File: config.mk
export PLATFORM = asap7
export DESIGN_NAME = bit_serializer
export DESIGN_NICKNAME = d
export VERILOG_FILES = /design/src/rtl/bit_serializer.sv
export SDC_FILE = /design/constraint.sdc
export NUM_CORES = 1
export LEC_CHECK = 0
export ABC_AREA = 1
export BUFFER_PORTS_ARGS = -buffer_cell BUFx4_ASAP7_75t_R
export CELL_PAD_IN_SITES_DETAIL_PLACEMENT = 0
export CELL_PAD_IN_SITES_GLOBAL_PLACEMENT = 1
export CORE_MARGIN = 1.5
export CORE_UTILIZATION = 38
export CORNER = TC
export DETAILED_ROUTE_END_ITERATION = 10
export PLACE_DENSITY = 0.84
export SLEW_MARGIN = 15
export SYNTH_ARGS = -nofsm -noshare
export SYNTH_HDL_FRONTEND = slang
export SYNTH_SLANG_ARGS = --single-unit
File: constraint.sdc
# times in ps, capacitances in fF
create_clock -name clk -period 209 [get_ports clk]
set_input_delay 52.25 -clock clk [delete_from_list [all_inputs] [get_ports clk]]
set_output_delay 52.25 -clock clk [all_outputs]
set_load 0.5 [all_outputs]
File: src/rtl/bit_serializer.sv
`default_nettype none
// ============================================================================
// Module      : bit_serializer
// Description : Parallel-to-serial converter with valid/ready input handshake,
//               back-to-back words without gap cycles, IDLE_BIT when empty.
// Revision    : 1.0 - initial release
// ============================================================================
module bit_serializer #(
    parameter int   WIDTH     = 8,
    parameter bit   MSB_FIRST = 1'b1,
    parameter logic IDLE_BIT  = 1'b0
) (
    input  logic             clk,
    input  logic             rst_n,
    input  logic [WIDTH-1:0] in_data,
    input  logic             in_valid,
    output logic             in_ready,
    output logic             dout,
    output logic             dout_valid,
    output logic             busy,
    output logic             word_done
);

    localparam int CW = (WIDTH > 1) ? $clog2(WIDTH) : 1;
    localparam logic [CW-1:0] LAST_IDX = CW'(WIDTH - 1);

    typedef enum logic [0:0] {
        S_IDLE  = 1'b0,
        S_SHIFT = 1'b1
    } state_t;

    state_t           state_q;
    logic [WIDTH-1:0] shreg_q;
    logic [CW-1:0]    cnt_q;
    logic             dout_q;
    logic             word_done_q;

    logic             accept_d;
    logic             first_bit_d;
    logic             next_bit_d;
    logic [WIDTH-1:0] load_d;
    logic [WIDTH-1:0] shift_d;

    // The first bit goes straight to the output flop; the shift register only
    // holds the bits still to come.
    assign first_bit_d = MSB_FIRST ? in_data[WIDTH-1] : in_data[0];
    assign load_d      = MSB_FIRST ? (in_data << 1) : (in_data >> 1);
    assign next_bit_d  = MSB_FIRST ? shreg_q[WIDTH-1] : shreg_q[0];
    assign shift_d     = MSB_FIRST ? (shreg_q << 1) : (shreg_q >> 1);

    assign in_ready = (state_q == S_IDLE) || (cnt_q == '0);
    assign accept_d = in_valid && in_ready;

    always_ff @(posedge clk or negedge rst_n) begin
        if (!rst_n) begin
            state_q     <= S_IDLE;
            shreg_q     <= '0;
            cnt_q       <= '0;
            dout_q      <= IDLE_BIT;
            word_done_q <= 1'b0;
        end else if (accept_d) begin
            state_q     <= S_SHIFT;
            shreg_q     <= load_d;
            cnt_q       <= LAST_IDX;
            dout_q      <= first_bit_d;
            word_done_q <= 1'b0;
        end else if (state_q == S_SHIFT && cnt_q != '0) begin
            shreg_q     <= shift_d;
            cnt_q       <= cnt_q - CW'(1);
            dout_q      <= next_bit_d;
            word_done_q <= (cnt_q == CW'(1));
        end else begin
            state_q     <= S_IDLE;
            cnt_q       <= '0;
            dout_q      <= IDLE_BIT;
            word_done_q <= 1'b0;
        end
    end

    assign dout       = dout_q;
    assign dout_valid = (state_q == S_SHIFT);
    assign busy       = (state_q == S_SHIFT);
    assign word_done  = word_done_q;

endmodule
`default_nettype wire
File: asap7_excerpts/config.mk
# Some lines of asap7/config.mk
# The design's config.mk overrides what is set with ?=.
export DONT_USE_CELLS          = *x1p*_ASAP7* *xp*_ASAP7*
export DONT_USE_CELLS          += SDF* ICG*
export MIN_ROUTING_LAYER       ?= M2
export MIN_CLK_ROUTING_LAYER   ?= M4
export MAX_ROUTING_LAYER       ?= M7
File: asap7_excerpts/tech.lef
# Some lines of asap7/lef/asap7_tech_1x_201209.lef
LAYER M2
  TYPE ROUTING ;
  DIRECTION HORIZONTAL ;
  WIDTH 0.018 ;
  PITCH 0.045 0.036 ;
END M2
LAYER M3
  TYPE ROUTING ;
  DIRECTION VERTICAL ;
  PITCH 0.036 ;
  WIDTH 0.018 ;
END M3
LAYER M4
  TYPE ROUTING ;
  DIRECTION HORIZONTAL ;
  PITCH 0.048 ;
  WIDTH 0.024 ;
END M4
LAYER M5
  TYPE ROUTING ;
  DIRECTION VERTICAL ;
  PITCH 0.048 ;
  WIDTH 0.024 ;
END M5
LAYER M6
  TYPE ROUTING ;
  DIRECTION HORIZONTAL ;
  PITCH 0.064 ;
  WIDTH 0.032 ;
END M6
LAYER M7
  TYPE ROUTING ;
  DIRECTION VERTICAL ;
  PITCH 0.064 ;
  WIDTH 0.032 ;
  TYPE ROUTING ;
  DIRECTION VERTICAL ;
END M7
# Some lines of asap7/lef/asap7sc7p5t_28_R_1x_220121a.lef
SITE asap7sc7p5t
  CLASS CORE ;
  SIZE 0.054 BY 0.270 ;
END asap7sc7p5t
File: asap7_excerpts/setRC.tcl
# Some lines of asap7/setRC.tcl
# kohm/um and fF/um, for estimates until the routed wires are extracted.
set_layer_rc -layer M2 -resistance 4.62311E-02 -capacitance 1.84542E-01
set_layer_rc -layer M3 -resistance 3.63251E-02 -capacitance 1.53955E-01
set_layer_rc -layer M4 -resistance 2.03083E-02 -capacitance 1.89434E-01
set_layer_rc -layer M5 -resistance 1.93005E-02 -capacitance 1.71593E-01
set_layer_rc -layer M6 -resistance 1.18619E-02 -capacitance 1.76146E-01
set_layer_rc -layer M7 -resistance 1.25311E-02 -capacitance 1.47030E-01
set_wire_rc -signal -resistance 3.23151E-02 -capacitance 1.73323E-01
set_wire_rc -clock -resistance 5.13971E-02 -capacitance 1.44549E-01
File: asap7_excerpts/cells.lib
/* An excerpt, not the whole library; the values are those that the flow read. Cells: for some kinds
   of gate, the type with the most instances after synthesis of the first run. It also covers part
   of the worst setup path after synthesis of the first run. Some of that path's arcs have their
   delay table, with only the index points near the path's slews and loads. Of an arc's conditions,
   only those that set its delay on the path are kept. All files have the units and conditions of
   the first. Other cells, attributes and tables are omitted. */
/* asap7/lib/NLDM/asap7sc7p5t_AO_RVT_TT_nldm_211120.lib.gz */
library (asap7sc7p5t_AO_RVT_TT_nldm_211120) {
  delay_model : table_lookup;
  capacitive_load_unit (1,ff);
  leakage_power_unit : "1pW";
  time_unit : "1ps";
  voltage_unit : "1V";
  nom_temperature : 25;
  nom_voltage : 0.7;
  operating_conditions (PVT_0P7V_25C) {
    process : 1;
    temperature : 25;
    voltage : 0.7;
  }
  lu_table_template (delay_template_7x7_x1) {
    variable_1 : input_net_transition;
    variable_2 : total_output_net_capacitance;
  }
  cell (AOI21x1_ASAP7_75t_R) {
    area : 0.11664;
    leakage_power () {
      value : 126.959;
    }
    pin (Y) {
      direction : output;
      function : "(!A1 * !B) + (!A2 * !B)";
      max_capacitance : 23.04;
      timing () {
        related_pin : "A1";
        timing_sense : negative_unate;
        timing_type : combinational;
        cell_rise (delay_template_7x7_x1) {
          index_1 ("40, 80, 160");
          index_2 ("5.76, 11.52");
          values ( \
            "38.7575, 61.2457", \
            "48.176, 71.9546", \
            "61.6613, 90.2957" \
          );
        }
      }
    }
    pin (A1) {
      direction : input;
      capacitance : 1.11252;
      rise_capacitance : 1.09883;
      fall_capacitance : 1.11252;
    }
    pin (A2) {
      direction : input;
      capacitance : 0.963289;
      rise_capacitance : 0.963289;
      fall_capacitance : 0.962465;
    }
    pin (B) {
      direction : input;
      capacitance : 1.13437;
      rise_capacitance : 1.13437;
      fall_capacitance : 1.1324;
    }
  }
}
/* asap7/lib/NLDM/asap7sc7p5t_INVBUF_RVT_TT_nldm_220122.lib.gz */
library (asap7sc7p5t_INVBUF_RVT_TT_nldm_211120) {
  lu_table_template (delay_template_7x7_x1) {
    variable_1 : input_net_transition;
    variable_2 : total_output_net_capacitance;
  }
  cell (INVx4_ASAP7_75t_R) {
    area : 0.08748;
    pin (Y) {
      direction : output;
      function : "!A";
      max_capacitance : 184.32;
      timing () {
        related_pin : "A";
        timing_sense : negative_unate;
        timing_type : combinational;
        cell_rise (delay_template_7x7_x1) {
          index_1 ("40, 80, 160");
          index_2 ("2.88, 5.76, 11.52");
          values ( \
            "14.9641, 20.2065, 28.0286", \
            "20.1329, 27.3178, 38.2356", \
            "27.1464, 37.1948, 52.3909" \
          );
        }
      }
    }
    pin (A) {
      direction : input;
      capacitance : 2.33645;
      rise_capacitance : 2.3361;
      fall_capacitance : 2.33645;
    }
  }
}
/* asap7/lib/NLDM/asap7sc7p5t_OA_RVT_TT_nldm_211120.lib.gz */
library (asap7sc7p5t_OA_RVT_TT_nldm_211120) {
  lu_table_template (delay_template_7x7_x1) {
    variable_1 : input_net_transition;
    variable_2 : total_output_net_capacitance;
  }
  cell (OA21x2_ASAP7_75t_R) {
    area : 0.10206;
    pin (Y) {
      direction : output;
      function : "(A1 * B) + (A2 * B)";
      max_capacitance : 92.16;
      timing () {
        related_pin : "B";
        timing_sense : positive_unate;
        timing_type : combinational;
        when : "(A1 * !A2)";
        cell_rise (delay_template_7x7_x1) {
          index_1 ("5, 10, 20");
          index_2 ("1.44, 2.88, 5.76");
          values ( \
            "21.7928, 25.4705, 31.8497", \
            "22.9436, 26.6196, 33.0126", \
            "25.2324, 28.9025, 35.2839" \
          );
        }
      }
    }
    pin (A1) {
      direction : input;
      capacitance : 0.554684;
      rise_capacitance : 0.547145;
      fall_capacitance : 0.554684;
    }
    pin (A2) {
      direction : input;
      capacitance : 0.584891;
      rise_capacitance : 0.583924;
      fall_capacitance : 0.584891;
    }
    pin (B) {
      direction : input;
      capacitance : 0.572654;
      rise_capacitance : 0.572654;
      fall_capacitance : 0.565111;
    }
  }
}
/* asap7/lib/NLDM/asap7sc7p5t_SEQ_RVT_TT_nldm_220123.lib */
library (asap7sc7p5t_SEQ_RVT_TT_nldm_220123) {
  lu_table_template (delay_template_7x7) {
    variable_1 : input_net_transition;
    variable_2 : total_output_net_capacitance;
  }
  cell (DFFASRHQNx1_ASAP7_75t_R) {
    area : 0.37908;
    leakage_power () {
      value : 288.555;
    }
    pin (QN) {
      direction : output;
      function : "IQN";
      max_capacitance : 46.08;
      timing () {
        related_pin : "CLK";
        timing_sense : non_unate;
        timing_type : rising_edge;
        cell_fall (delay_template_7x7) {
          index_1 ("5, 10");
          index_2 ("1.44, 2.88, 5.76, 11.52");
          values ( \
            "58.133, 67.2161, 80.6453, 102.26", \
            "59.8579, 68.9454, 82.3745, 103.994" \
          );
        }
      }
    }
    pin (CLK) {
      direction : input;
      capacitance : 0.462899;
      rise_capacitance : 0.462899;
      fall_capacitance : 0.461096;
    }
    pin (D) {
      direction : input;
      capacitance : 0.561679;
      rise_capacitance : 0.561679;
      fall_capacitance : 0.558755;
    }
    pin (RESETN) {
      direction : input;
      capacitance : 0.73979;
      rise_capacitance : 0.73979;
      fall_capacitance : 0.737324;
    }
    pin (SETN) {
      direction : input;
      capacitance : 1.07945;
      rise_capacitance : 1.07724;
      fall_capacitance : 1.07945;
    }
    ff (IQN,IQNN) {
      clear : "!SETN";
      clocked_on : "CLK";
      next_state : "!D";
      preset : "!RESETN";
    }
  }
}
/* asap7/lib/NLDM/asap7sc7p5t_SIMPLE_RVT_TT_nldm_211120.lib.gz */
library (asap7sc7p5t_SIMPLE_RVT_TT_nldm_211120) {
  lu_table_template (delay_template_7x7_x1) {
    variable_1 : input_net_transition;
    variable_2 : total_output_net_capacitance;
  }
  cell (NAND2x1_ASAP7_75t_R) {
    area : 0.08748;
    leakage_power () {
      value : 91.2355;
    }
    pin (Y) {
      direction : output;
      function : "(!A) + (!B)";
      max_capacitance : 46.08;
    }
    pin (A) {
      direction : input;
      capacitance : 0.990183;
      rise_capacitance : 0.990183;
      fall_capacitance : 0.953971;
    }
    pin (B) {
      direction : input;
      capacitance : 0.990331;
      rise_capacitance : 0.988843;
      fall_capacitance : 0.990331;
    }
  }
  cell (NOR3x1_ASAP7_75t_R) {
    area : 0.16038;
    pin (Y) {
      direction : output;
      function : "(!A * !B * !C)";
      max_capacitance : 46.08;
      timing () {
        related_pin : "A";
        timing_sense : negative_unate;
        timing_type : combinational;
        cell_fall (delay_template_7x7_x1) {
          index_1 ("80, 160");
          index_2 ("2.88, 5.76");
          values ( \
            "36.6271, 50.0996", \
            "49.5325, 68.0397" \
          );
        }
      }
    }
    pin (A) {
      direction : input;
      capacitance : 1.31584;
      rise_capacitance : 1.31584;
      fall_capacitance : 1.31276;
    }
    pin (B) {
      direction : input;
      capacitance : 1.27821;
      rise_capacitance : 1.22697;
      fall_capacitance : 1.27821;
    }
    pin (C) {
      direction : input;
      capacitance : 1.2352;
      rise_capacitance : 1.17855;
      fall_capacitance : 1.2352;
    }
  }
}
Use of the excerpt's cells after synthesis of the first run
Cells by type: AOI21x1 (count 14, total area 1.633 µm²); DFFASRHQNx1 (count 13, total area 4.928 µm²); NAND2x1 (count 9, total area 0.787 µm²); OA21x2 (count 2, total area 0.204 µm²); NOR3x1 (count 1, total area 0.160 µm²); INVx4 (count 1, total area 0.087 µm²); types not in the excerpt (11) (count 23, total area 2.056 µm²); total (count 63, total area 9.856 µm²).

Worst setup path after synthesis of the first run, arc by arc
OpenSTA, ideal clock, no wires.

Path kind: reg2reg. Clock arrival at the launching flip-flop: 0.0 ps.

Arc by arc: DFFASRHQNx1 (arc CLK->QN, edge in and out rise->fall, input transition 0.0 ps, fanout 4, load 3.45 fF, arc delay 68.2 ps); AOI21x1 (arc A1->Y, edge in and out fall->rise, input transition 41.8 ps, fanout 9, load 9.11 fF, arc delay 52.3 ps); NOR3x1 (arc A->Y, edge in and out rise->fall, input transition 85.8 ps, fanout 3, load 4.26 fF, arc delay 44.2 ps); INVx4 (arc A->Y, edge in and out fall->rise, input transition 52.1 ps, fanout 3, load 2.09 fF, arc delay 14.9 ps); OA21x2 (arc B->Y, edge in and out rise->rise, input transition 16.9 ps, fanout 1, load 0.56 fF, arc delay 22.3 ps).

Arrival time: 201.9 ps. Data required time: 190.1 ps. Path slack: -11.7 ps.

==> results_dict.tcl, run 1 <==
set metrics [dict create \
    synth_most_common_cell "AOI21x1" \
    async_flop_share 1.00 \
    hold_violations 0 \
    insertion_delay_ps 42 \
    final_nets 118 \
    cp_max_fo 3 \
    finalInstanceArea_um2 14.6 \
    ff2ff_path_depth 5 \
    p_leak_uw 0.00995 \
    drt_iter0_markers 24 \
    drt-wirelength-per-cell_um 1.28 \
    postRouteWirelength_um 182 \
    holdWs_ps 8.08 \
    start_util 0.400 \
    setup_ws_ps -23.8 \
    via_per_inst 4.99 \
    ios 16 \
    cts.path.max_buffers 2 \
    synth.distinct_cells 17 \
    tightest_slew_ps 47.9 \
    crit_type "reg -> out" \
    gr-total-overflow 0 \
    cts-root-buf "BUFx2" \
    area_growth_pct 47.6 \
    setup_violations 9 \
    grt_pass1_wl_um 303 \
    syn_area_um2 9.86 \
    cp.required_ps 157 \
    hold_class "in -> async" \
    grt_pass1_vias 736 \
    ant_nets 0 \
    p_per_area_mw_per_mm2 30500 \
    numPortBuffers 15 \
    num_antenna_cells 0 \
    critPathTopFamily "flip-flops" \
    fin_crit_sh 1.11 \
    grt_max_degree 14 \
    max_freq_mhz 4300 \
    cts_tree "built" \
    grtUsageTotal 0.0359 \
    cts_sinks 13 \
    yosysTopAreaCell "DFFASRHQNx1" \
    ys_seq_area_frac 0.500 \
    rows 18 \
    critPathLaunchType "register" \
    period_needed_ps 233 \
    cts_max_level 1 \
    cts_inserted_buffers 3 \
    maxCapViolCount 0 \
    cp.depth 3 \
    place_congestion 0.469 \
    yosysWarnings 1 \
    relSlewSlack 0.850 \
    drc 0 \
    rsz0062_at_grt "true" \
    clock-skew-final_ps 2.89 \
    slowest_delay_ps 73 \
    yosys.area.top_type_share 0.500 \
    die_area_um2 65.5 \
    dp.cells 133 \
    violations "setup timing" \
    dp_hpwl_um 142 \
    end_kind "output pin" \
    dieWidth_um 8.09 \
    crit_chain "AOI21x1 -> NOR2x1 -> BUFx4f" \
    synth_area_leaders "DFFASRHQNx1 50%, AOI21x1 17%, NAND2x1 8.0%, OR4x2 4.7%, NOR3x2 3.0%" \
    core_area_um2 24.7 \
    drive_gt1_frac 0.406 \
    instances_no_fill 142 \
    slew_viol_final 0 \
    worstPathArrival_ps 181 \
    dr_total_vias 708 \
    path_buf_inv 1 \
    p_total_uw 443 \
    place_area_um2 13.6 \
    ys_ff_latch 13 \
    synthFlopType "DFFASRHQNx1" \
    synthCells 63 \
    avgSynthCellArea_um2 0.156 \
    vdd_drop_max_uv 11500 \
    status "finished with violations" \
    drtPass1Iterations 2 \
    dp_slack_ps -14.9 \
    worst_path_max_delay_cell "DFFASRHQNx1" \
    synth_common_cells "14 x AOI21x1, 13 x DFFASRHQNx1, 9 x NAND2x1, 6 x INVx1, 4 x OR4x2" \
    cts.reportedPaths.clkPinSlew_ps 24 \
    dieHeight_um 8.09 \
]
-- flip-flops by register name (all words and copies together) (netlist names) --
register / count
shreg_q: 7
cnt_q: 3
busy: 1
dout: 1
word_done: 1
-- cell type report --
cell class                      instances  area, um^2
Clock buffer                            4       0.292
Fill cell                             139        10.1
Inverter                                9       0.467
Multi-Input combinational cell         40        4.64
Sequential cell                        13        4.93
Tap cell                               36        1.05
Tie cell                               13       0.569
Timing Repair Buffer                   27        2.61
-- cells by family after synthesis --
logic type,after synthesis,synth area share
buffers and inverters,10,0.0547
and+or+nand+nor,19,0.209
DFF,13,0.500
xor gates and xnor gates,1,0.0163
AOI/OAI and AO/OA,19,0.216
other,1,0.00444
-- what timing repair did --
item | CTS | global route
hold buffers | 0 | 0
setup buffers | 5 | 0
pin swaps | 2 | 0
endpoints found under the hold margin | 0 | 0
setup endpoints to repair | 12 | 10
gates cloned | 0 | 1
resized for setup | 3 | 0
-- per-stage QoR --
step                       util  TNS (ps)
after floorplan               -     -75.7
after global placement    0.553     -59.9
after detailed placement  0.553     -83.8
after CTS                 0.583     -96.7
after global routing      0.590      -172
final                     0.590      -122
-- metal layers --
metal | global-route usage | wire length, um | vias to the layer above
M1 | - | - | 280
M2 | 0.0639 | 64 | 389
M3 | 0.0746 | 91 | 30
M4 | 0.0203 | 19 | 9
M5 | 0.0163 | 7 | 0
M6 | 0 | 0 | 0
M7 | 0 | 0 | -
-- path summary, 6_finish.rpt --
kind | slack (ps) | start | endpoint
worst min register to register | 58 | shreg_q[1] | shreg_q[1]
worst min-delay path | 8 | rst_n | shreg_q[7]
worst max-delay path | -24 | busy | in_ready
max in group asynchronous | 185 | rst_n | shreg_q[4]
min in group clk | 34 | in_data[2] | shreg_q[3]
worst max register to register | -20 | busy | shreg_q[3]
-- report_power, final --
group | internal, uW | total, uW | switching, uW
Sequential | 109 | 130 | 20.6
Clock | 19.4 | 43.2 | 23.8
Combinational | 128 | 270 | 142
Total | 257 | 443 | 186
-- layout by cell type, fill, tap and decap left out --
cell type,instances
AND3x1,1
INVx1,6
AOI21x1,14
NOR2x1,3
BUFx4f,2
NOR3x2,2
OAI21x1,1
NOR3x1,1
BUFx4,13
INVx2,2
TIEHIx1,13
DFFASRHQNx1,13
BUFx2,4
BUFx3,12
XNOR2x2,1
OA21x2,2
INVx4,1
NAND2x1,9
AO21x1,2
OR4x2,4
-- worst reg2reg max path, delay by kind of cell, from the launching register on --
family	cells	stage delay, ps
and+or+nand+nor	3	81
buffers and inverters	2	60
DFF	1	71
No activity file was read; power rests on OpenSTA's default activity.
==> run 2, diff against run 1 <==
TNS_END_PERCENT = 10   (was unset)
==> results_dict.tcl, run 2 (synthesis results as in run 1) <==
set metrics [dict create \
    status "finished with violations" \
    violations "setup timing" \
    rsz0062_at_grt "true" \
    cts-root-buf "BUFx2" \
    rrSetupSlack_ps -15 \
    dieHeight_um 8.09 \
    postLayoutCoreUtil 0.571 \
    num_antenna_cells 0 \
    area_growth_pct 42.9 \
    drt-wirelength-per-cell_um 1.27 \
    cp.required_ps 157 \
    dp_hpwl_um 142 \
    regMostFlops "shreg_q" \
    cts.path.max_buffers 2 \
    p_per_area_mw_per_mm2 30200 \
    maxCapViolCount 0 \
    dieWidth_um 8.09 \
    grt_pass1_vias 727 \
    cts_inserted_buffers 3 \
    rows 18 \
    max_freq_mhz 4300 \
    drt_iter0_markers 12 \
    insertion_delay_ps 42 \
    dp.cells 133 \
    dr_total_vias 688 \
    place_congestion 0.469 \
    numPortBuffers 15 \
    drive_gt1_frac 0.388 \
    p_leak_uw 0.00953 \
    via_per_inst 4.95 \
    grt_pass1_wl_um 300 \
    fin_setup_tns_ps -109 \
    rr_endpoint "shreg_q[3]" \
    reg_top3 "shreg_q: 7 flops, cnt_q: 3 flops" \
    gr-total-overflow 0 \
    fin_crit_sh 1.11 \
    cp_max_fo 3 \
    grt_max_degree 14 \
    mostFrequentLayoutCells "14 x AOI21x1, 13 x DFFASRHQNx1, 13 x TIEHIx1, 13 x BUFx4, 10 x BUFx3" \
    setup_ws_ps -23.7 \
    cts.reportedPaths.clkPinSlew_ps 24 \
    holdWs_ps 7.22 \
    r2r_start "busy" \
    postRouteWirelength_um 176 \
    relSlewSlack 0.835 \
    ios 16 \
    crit_type "reg -> out" \
    cts_max_level 1 \
    clock-skew-final_ps 3.03 \
    drtPass1Iterations 2 \
    ff2ff_path_depth 5 \
    layout.cells.most_common "AOI21x1" \
    critPathLaunchType "register" \
    cts_tree "built" \
    die_area_um2 65.5 \
    slew_viol_final 0 \
    core_area_um2 24.7 \
    drc 0 \
    tightest_slew_ps 52.7 \
    largest_register_ffs 7 \
    period_needed_ps 233 \
    final_nets 115 \
    start_util 0.400 \
    hold_violations 0 \
    end_kind "output pin" \
    dp_slack_ps -14.9 \
    worstPathArrival_ps 180 \
    grtUsageTotal 0.0353 \
    hold_class "in -> async" \
    cts_sinks 13 \
    setup_violations 9 \
    instances_no_fill 139 \
    vdd_drop_max_uv 10900 \
    ant_nets 0 \
]
## run 2: changes by cell type in the layout (fill, tap and decap cells not counted)
cell | previous run | this run
NOR3x2 | 2 | 1
BUFx3 | 12 | 10
## run 2: worst max-delay path: stages, from the launching register on
cell and delay, ps:
DFFASRHQNx1 73, AOI21x1 25, NOR2x1 19, BUFx4f 21
## run 2: area by class of cell
type                    instances  area (um^2)
tie cells                      13        0.569
fillers                       136         10.6
multi-input cells              39         4.34
repair buffers                 25         2.43
inverters                       9        0.467
clock buffers                   4        0.292
flip-flops and latches         13         4.93
well taps                      36         1.05
## run 2: per-stage QoR
stage	power, uW	cell area, um^2
CTS	427	14.1
finish	426	14.1
global route	442	14.1
floorplan	288	10.4
global placement	373	13.6
detailed placement	376	13.6
## run 2: how the worst max path moves through the flow
stage | from | slack (ps) | to
finish | busy | -24 | in_ready
global placement | busy | -13 | in_ready
CTS | busy | -22 | in_ready
detailed placement | busy | -15 | in_ready
floorplan | cnt_q[0] | -11 | cnt_q[1]
global route | busy | -30 | in_ready
## run 2: layer usage
layer	global-route usage	wire (um)
M4	0.0203	19
M2	0.0650	60
M5	0.0163	7
M3	0.0713	89
M6	0	0
M7	0	0
## run 2: timing repair
action,CTS,global route
setup buffers,3,0
hold buffers,0,0
pin swaps,2,0
gates resized for setup,2,0
endpoints found under the setup margin,12,11
## run 2: power by group
part           total (uW)  leakage [uW]  internal, uW  switching, uW
combinational         252       0.00713           121            131
sequential            131       0.00213           109           21.6
clock                43.0      0.000273          19.4           23.6
total                 426       0.00953           250            176
